## config.mk

```make
export PLATFORM = ihp-sg13g2
export DESIGN_NAME = core_run_controller
export DESIGN_NICKNAME = d
export VERILOG_FILES = /design/src/rtl/core_run_controller.sv
export SDC_FILE = /design/constraint.sdc
export NUM_CORES = 1
export LEC_CHECK = 0
export BUFFER_PORTS_ARGS = -buffer_cell sg13g2_buf_2
export CAP_MARGIN = 20
export CORE_AREA = 35 35 189 192
export CTS_CLUSTER_DIAMETER = 40
export DETAILED_ROUTE_END_ITERATION = 16
export DIE_AREA = 0 0 224 227
export PLACE_DENSITY_LB_ADDON = 0.05
export RECOVER_POWER = 100
export REMOVE_ABC_BUFFERS = 1
export SLEW_MARGIN = 20
export SYNTH_ARGS = -nofsm -noshare
export SYNTH_HDL_FRONTEND = slang
export SYNTH_SLANG_ARGS = --single-unit
export TNS_END_PERCENT = 30
```

## constraint.sdc

```tcl
create_clock -name clk -period 3.7 [get_ports clk]
set_input_delay 0.74 -clock clk [delete_from_list [all_inputs] [get_ports clk]]
set_output_delay 0.74 -clock clk [all_outputs]
set_load 0.05 [all_outputs]
```

## src/rtl/core_run_controller.sv

```systemverilog
// Run/pause/step/breakpoint scheduler for the RV32I core, plus 7-segment source sequencing.
// Everything lives in the clk domain; the switch and button are synchronized and the button debounced.
module core_run_controller #(
  parameter int TICK_DIV        = 50_000_000,
  parameter int DEBOUNCE_CYCLES = 1_000_000,
  parameter int DISP_HOLD       = 100_000_000
) (
  input  logic        clk,
  input  logic        reset,
  input  logic        run_sw,
  input  logic        step_btn,
  input  logic        bp_en,
  input  logic [31:0] bp_addr,
  input  logic [31:0] pc_in,
  input  logic [31:0] alu_in,
  input  logic [1:0]  disp_mode,
  output logic        core_en,
  output logic        halted,
  output logic [31:0] step_count,
  output logic [31:0] seg_data,
  output logic        seg_sel
);

  localparam int TW = (TICK_DIV > 1) ? $clog2(TICK_DIV) : 1;
  localparam int DW = (DEBOUNCE_CYCLES > 1) ? $clog2(DEBOUNCE_CYCLES) : 1;
  localparam int HW = (DISP_HOLD > 1) ? $clog2(DISP_HOLD) : 1;

  typedef enum logic [1:0] {
    PAUSE = 2'd0,
    RUN   = 2'd1,
    STEP  = 2'd2,
    HALT  = 2'd3
  } state_t;

  state_t          state_reg, state_next;
  logic [TW-1:0]   presc_reg, presc_next;
  logic            core_en_next;
  logic [1:0]      run_sync, step_sync;
  logic            run_s, step_s;
  logic            db_level, step_press;
  logic [DW-1:0]   db_cnt;
  logic [HW-1:0]   hold_cnt;
  logic            page;

  assign run_s  = run_sync[1];
  assign step_s = step_sync[1];
  assign halted = (state_reg == HALT);

  always_ff @(posedge clk or negedge reset) begin
    if (!reset) begin
      run_sync  <= 2'b00;
      step_sync <= 2'b00;
    end else begin
      run_sync  <= {run_sync[0], run_sw};
      step_sync <= {step_sync[0], step_btn};
    end
  end

  // Any sample agreeing with the current level restarts the stability count.
  always_ff @(posedge clk or negedge reset) begin
    if (!reset) begin
      db_level   <= 1'b0;
      db_cnt     <= '0;
      step_press <= 1'b0;
    end else begin
      step_press <= 1'b0;
      if (step_s == db_level) begin
        db_cnt <= '0;
      end else if (db_cnt == DW'(DEBOUNCE_CYCLES - 1)) begin
        db_level   <= step_s;
        db_cnt     <= '0;
        step_press <= step_s;
      end else begin
        db_cnt <= db_cnt + DW'(1);
      end
    end
  end

  always_comb begin
    state_next   = state_reg;
    presc_next   = '0;
    core_en_next = 1'b0;
    case (state_reg)
      PAUSE: begin
        if (step_press) begin
          state_next   = STEP;
          core_en_next = 1'b1;
        end else if (run_s) begin
          state_next = RUN;
        end
      end
      RUN: begin
        // Dropping the switch wins over a terminal count in the same cycle.
        if (!run_s) begin
          state_next = PAUSE;
        end else if (presc_reg == TW'(TICK_DIV - 1)) begin
          if (bp_en && (pc_in == bp_addr)) state_next = HALT;
          else core_en_next = 1'b1;
        end else begin
          presc_next = presc_reg + TW'(1);
        end
      end
      STEP: state_next = PAUSE;
      HALT: begin
        if (step_press) begin
          state_next   = STEP;
          core_en_next = 1'b1;
        end else if (!run_s) begin
          state_next = PAUSE;
        end
      end
      default: state_next = PAUSE;
    endcase
  end

  always_ff @(posedge clk or negedge reset) begin
    if (!reset) begin
      state_reg  <= PAUSE;
      presc_reg  <= '0;
      core_en    <= 1'b0;
      step_count <= '0;
    end else begin
      state_reg  <= state_next;
      presc_reg  <= presc_next;
      core_en    <= core_en_next;
      step_count <= step_count + {31'b0, core_en};
    end
  end

  always_ff @(posedge clk or negedge reset) begin
    if (!reset) begin
      hold_cnt <= '0;
      page     <= 1'b0;
    end else if (hold_cnt == HW'(DISP_HOLD - 1)) begin
      hold_cnt <= '0;
      page     <= ~page;
    end else begin
      hold_cnt <= hold_cnt + HW'(1);
    end
  end

  always_ff @(posedge clk or negedge reset) begin
    if (!reset) begin
      seg_data <= '0;
      seg_sel  <= 1'b0;
    end else begin
      case (disp_mode)
        2'b00: begin seg_data <= pc_in;  seg_sel <= 1'b0; end
        2'b01: begin seg_data <= alu_in; seg_sel <= 1'b1; end
        2'b10: begin seg_data <= page ? alu_in : pc_in; seg_sel <= page; end
        default: begin
          seg_data <= {2'b00, state_reg, 12'h000, step_count[15:0]};
          seg_sel  <= 1'b0;
        end
      endcase
    end
  end

endmodule

```

==> results of run 1 <==
==> per-layer routing <==
metal,up-vias,global-route usage,routed length [um],part of all wire
Metal5,-,0,0,0
Metal4,0,0,472,0.016
Metal3,98,0.106,11400,0.40
Metal2,2540,0.196,16900,0.59
Metal1,2920,-,-,-
==> critical path: stages (launching register included) <==
cell and delay, ns:
dfrbpq_1 0.26, nand4_1 0.26, nor4_1 0.56, nand3b_1 0.37, nor3_1 0.21, xor2_1 0.15
==> report_power, final <==
| part | internal, mW | switching (mW) |
|---|---|---|
| registers | 2.19 | 0.00774 |
| clock network | 1.29 | 0.550 |
| logic | 0.0660 | 0.133 |
==> Yosys cell counts <==
library cell	instances
buf_2	4
buf_1	29
nor4_2	1
and3_1	8
xnor2_1	61
a21o_1	2
or2_1	4
xor2_1	72
inv_1	18
nor3_2	6
buf_8	1
nor3_1	9
dfrbpq_1	148
o21ai_1	18
and2_1	10
nand2b_1	2
nand3_1	30
mux2_1	2
and4_1	14
nor2b_1	7
nand3b_1	1
buf_4	2
nand2_1	100
nor4_1	19
a21oi_1	3
nand4_1	32
nor2_1	77
a22oi_1	18
==> cell usage in the layout, fill, tap and decap left out, types with 3 or more instances in the layout <==
| cell | count |
|---|---|
| dfrbpq_1 | 148 |
| buf_1 | 111 |
| nand2_1 | 100 |
| buf_2 | 99 |
| nor2_1 | 77 |
| xor2_1 | 72 |
| xnor2_1 | 61 |
| buf_8 | 33 |
| nand4_1 | 32 |
| nand3_1 | 30 |
| inv_1 | 30 |
| nor4_1 | 20 |
| o21ai_1 | 18 |
| a22oi_1 | 18 |
| buf_16 | 16 |
| nor3_1 | 15 |
| and4_1 | 14 |
| and2_1 | 10 |
| and3_1 | 8 |
| nor2b_1 | 7 |
| or2_1 | 4 |
| a21oi_1 | 3 |
==> worst paths after layout <==
check	start	endpoint	slack [ns]
max reg2reg	step_count[0]	step_count[29]	1.76
max in group asynchronous	reset	presc_reg[24]	2.10
max	step_count[0]	step_count[29]	1.76
min in group asynchronous	reset	step_count[30]	0.70
min reg2reg	step_sync[0]	step_sync[1]	0.20
min	step_sync[0]	step_sync[1]	0.20
==> layout make-up <==
type | count | area [um2]
timing repair buffer | 210 | 1700
fill | 1135 | 7440
sequential | 148 | 7250
inverter | 18 | 98.0
clock buffer | 49 | 1500
multi-input combinational | 496 | 5160
clock inverter | 12 | 65.3
==> cell families after synthesis <==
| kind of cell | after synthesis | synth area share |
|---|---|---|
| AO/OA/AOI/OAI | 41 | 0.0320 |
| multiplexers | 2 | 0.00282 |
| XOR/XNOR | 133 | 0.150 |
| AND/OR/NAND/NOR | 320 | 0.221 |
| buffers and inverters | 54 | 0.0309 |
| flip-flops | 148 | 0.564 |
==> stage by stage <==
step,instances,utilization
floorplan,662,-
CTS,933,0.688
detailed placement,872,0.620
global route,933,0.680
finish,933,0.680
global placement,872,0.620
==> reports/metrics.cfg, run 1 <==
[cts]
clkTransAtPathRegs_ns=0.03
cts_tree=built
clock_latency_ns=0.37
postCtsHoldBufs=0
post_cts.repair.setup_buffers=0
numCtsBuffers=49
cts_root_buffer=buf_8
cts_buffer_depth=3
cts_sinks=148
htreeDepth=5
postCtsResizedCells=0

[synth]
synth_top_area_frac=0.564
yosys_warnings=1
synth-seq-cells=148
ys_types=28
synth.cell_area_um2=12900
synth_area_per_cell_um2=18.4
synth_top_cell_by_area=dfrbpq_1
syn_inst=698
ys_seq_area_frac=0.564
synth.area.top_cells=dfrbpq_1, xor2_1, xnor2_1, nand2_1, nor2_1

[setup_path]
arrival_ns=2.18
endpoint_kind=flip-flop
r2r_cells=5
crit_required_ns=3.94
start_kind=flip-flop
crit_type=reg -> reg
cp_max_fo=7

[timing]
post-route-period-util=0.524
timing.slew.headroom=0.764
slew_viol_final=0
min_period_ns=1.94
hold_slack_ns=0.195
hold_viol=0
rsz0062_at_grt=no
drv_fanout=1
fin_ws_ns=1.76
worstMarginPinSlew_ns=0.592
tns_ns=0
finalClockSkew_ns=0.00488
fmax_ghz=0.516
setup_violations=0

[power_and_ir_drop]
p_per_area_nw_per_um2=268
peakVddDrop_v=0.00692
p_total_mw=4.24
p_leak_nw=562

[die]
die_y_um=227
start_util=0.554
ios=170
core-area_um2=23200
die_x_um=224
rows=40
nWellTaps=0
die_area_um2=50800

[final_layout]
num-nets-final=1026
top_regs=seg_data (32), step_count (32), hold_cnt (27)
layout-drive-gt1-share=0.159
final_area_um2=15800
syn_to_final_growth_pct=22.7
num_antenna_cells=0

[status]
violations=fanout limit
status=finished, violations left

[place]
place_ws_ns=1.79
hpwl_mm=23.2
place_congestion=0.602
io_buffers=169
postPlaceCellArea_um2=14400

[detailed_routing]
vias=5558
ant_nets=0
drt_iter0_markers=320
wl_per_cell_um=30.8
via_per_inst=5.96
first_pass_iters=4
drcViolationCount=0
routed_wl_mm=28.8

[global_routing]
grt_pass1_vias=5700
overflow=0
grt_usage=0.0732
antenna_found_initial=0
grt_max_degree=17
grt_pass1_wl_mm=42.3

[flow_run]
cap_violations=0

[worst_hold_path]
holdPathStages=0
hp-class=reg -> reg

No activity file was read; power rests on OpenSTA's default activity.
==> run 2, diff against run 1 <==
==> constraint.sdc (replaced) <==
create_clock -name clk -period 1.9 [get_ports clk]
set_input_delay 0.38 -clock clk [delete_from_list [all_inputs] [get_ports clk]]
set_output_delay 0.38 -clock clk [all_outputs]
set_load 0.05 [all_outputs]
==> reports/metrics.cfg, run 2 (synthesis results as in run 1) <==
[final_layout]
post-route-util=0.683
num_antenna_cells=0
num-nets-final=1033
final_area_um2=15900
top_regs=seg_data (32), step_count (32), hold_cnt (27)
final_cell_mix=dfrbpq_1, buf_1, buf_2
final_common_cell=dfrbpq_1
syn_to_final_growth_pct=23.2
layout-drive-gt1-share=0.161

[power_and_ir_drop]
combPwrFrac=0.047
p_leak_nw=564
seqPwrFrac=0.518
p_per_area_nw_per_um2=522
power.internal_mw=6.91
clkPwrFrac=0.435
peakVddDrop_v=0.00904
switchingPower_mw=1.36
switching_share=0.165

[timing]
drv_fanout=1
finalClockSkew_ns=0.00771
setup_violations=0
rsz0062_at_grt=no
worstMarginPinSlew_ns=0.515
hold_viol=0
min_period_ns=1.70
post-route-period-util=0.897
tns_ns=0
timing.slew.headroom=0.794
slew_viol_final=0
fmax_ghz=0.587
fin_ws_ns=0.196

[cts]
cts_tree=built
numCtsBuffers=49
postCtsHoldBufs=0
cts_sinks=148
clkTransAtPathRegs_ns=0.03
cts_buffer_depth=3
post_cts.repair.setup_buffers=0
cts_root_buffer=buf_8
clock_latency_ns=0.37
postCtsResizedCells=0
htreeDepth=5

[setup_path]
reg2reg_slack_ns=0.20
cp_max_fo=8
crit_type=reg -> reg
slowest_delay_ns=0.37
r2r_end=step_count[19]
start_kind=flip-flop
critPathBufInv=1
arrival_ns=1.94
crit_slowest_cell=nor4_2
r2r_cells=6
r2r-start=step_count[0]
crit_chain=nand4_1 -> nor4_2 -> nand3_1 -> buf_1 -> nor3_1 -> xor2_1
crit_start=step_count[0]
crit_required_ns=2.14
cp_top_family=simple AND/OR/NAND/NOR gates
endpoint_kind=flip-flop

[global_routing]
grt_usage=0.0738
grt_pass1_vias=5835
grt_max_degree=17
grt_pass1_wl_mm=42.9
overflow=0
antenna_found_initial=0

[status]
status=finished, violations left
violations=fanout limit

[die]
core-area_um2=23200
die_x_um=224
start_util=0.554
rows=40
nWellTaps=0
die_area_um2=50800
die_y_um=227
ios=170

[place]
io_buffers=169
place_congestion=0.604
place_ws_ns=0.209
hpwl_mm=23.5
postPlaceCellArea_um2=14500

[flow_run]
cap_violations=0

[detailed_routing]
vias=5751
route.metal3.wl_mm=11.8
via_per_inst=6.12
drt_iter0_markers=319
dr_wl_metal4_um=699
routed_wl_mm=28.9
wl_metal2_mm=16.4
wl_per_cell_um=30.8
first_pass_iters=4
drcViolationCount=0
ant_nets=0

[worst_hold_path]
hold_end=run_sync[0]
hp-class=in -> reg
holdPathStages=1
hp-start=run_sw

==> run 2: changes by cell type in the layout (fill, tap and decap cells not counted) <==
cell,change
nor4_2,+1
nor4_1,-1
buf_1,+5
buf_2,+2
==> run 2: worst max-delay path by stage <==
stage / endpoint / slack [ns] / cells past startpoint
after global routing: step_count[22] / 0.01 / 6
after global placement: step_count[22] / 0.26 / 6
after floorplan: seg_data[0] / -0.26 / 4
after CTS: step_count[18] / 0.20 / 6
final: step_count[19] / 0.20 / 6
after detailed placement: step_count[18] / 0.21 / 6
==> run 2: area by class of cell <==
type,instances,area [um2]
fill,1113,7370
multi-input combinational,496,5170
inverter,18,98.0
clock buffer,49,1500
timing repair buffer,217,1760
clock inverter,12,65.3
sequential,148,7250
==> run 2: worst register-to-register path, stage delays in order (launching register included) <==
cell      delay [ns]
dfrbpq_1        0.24
nand4_1         0.30
nor4_2          0.37
nand3_1         0.21
buf_1           0.19
nor3_1          0.14
xor2_1          0.13
==> run 2: power by group through the flow <==
stage / sequential [mW] / clock, mW / combinational, mW
after global routing: 4.28 / 3.80 / 0.423
after CTS: 4.28 / 3.64 / 0.409
after global placement: 4.31 / 0 / 0.402
after detailed placement: 4.31 / 0 / 0.407
final: 4.28 / 3.60 / 0.391
after floorplan: 4.41 / 0 / 0.0908
==> run 2: metal layers <==
layer | GRT usage | vias to the layer above | part of all wire
Metal1 | - | 2941 | -
Metal2 | 0.194 | 2695 | 0.57
Metal3 | 0.109 | 115 | 0.41
Metal4 | 0.000761 | 0 | 0.024
Metal5 | 0 | - | 0
==> run 2: per-stage QoR <==
stage                     total power [mW]  cells  hold slack (ns)
after global routing                  8.50    940           0.0811
after global placement                4.71    879            0.186
after floorplan                       4.50    662            0.184
after CTS                             8.33    940           0.0852
after detailed placement              4.72    879            0.184
final                                 8.27    940            0.103
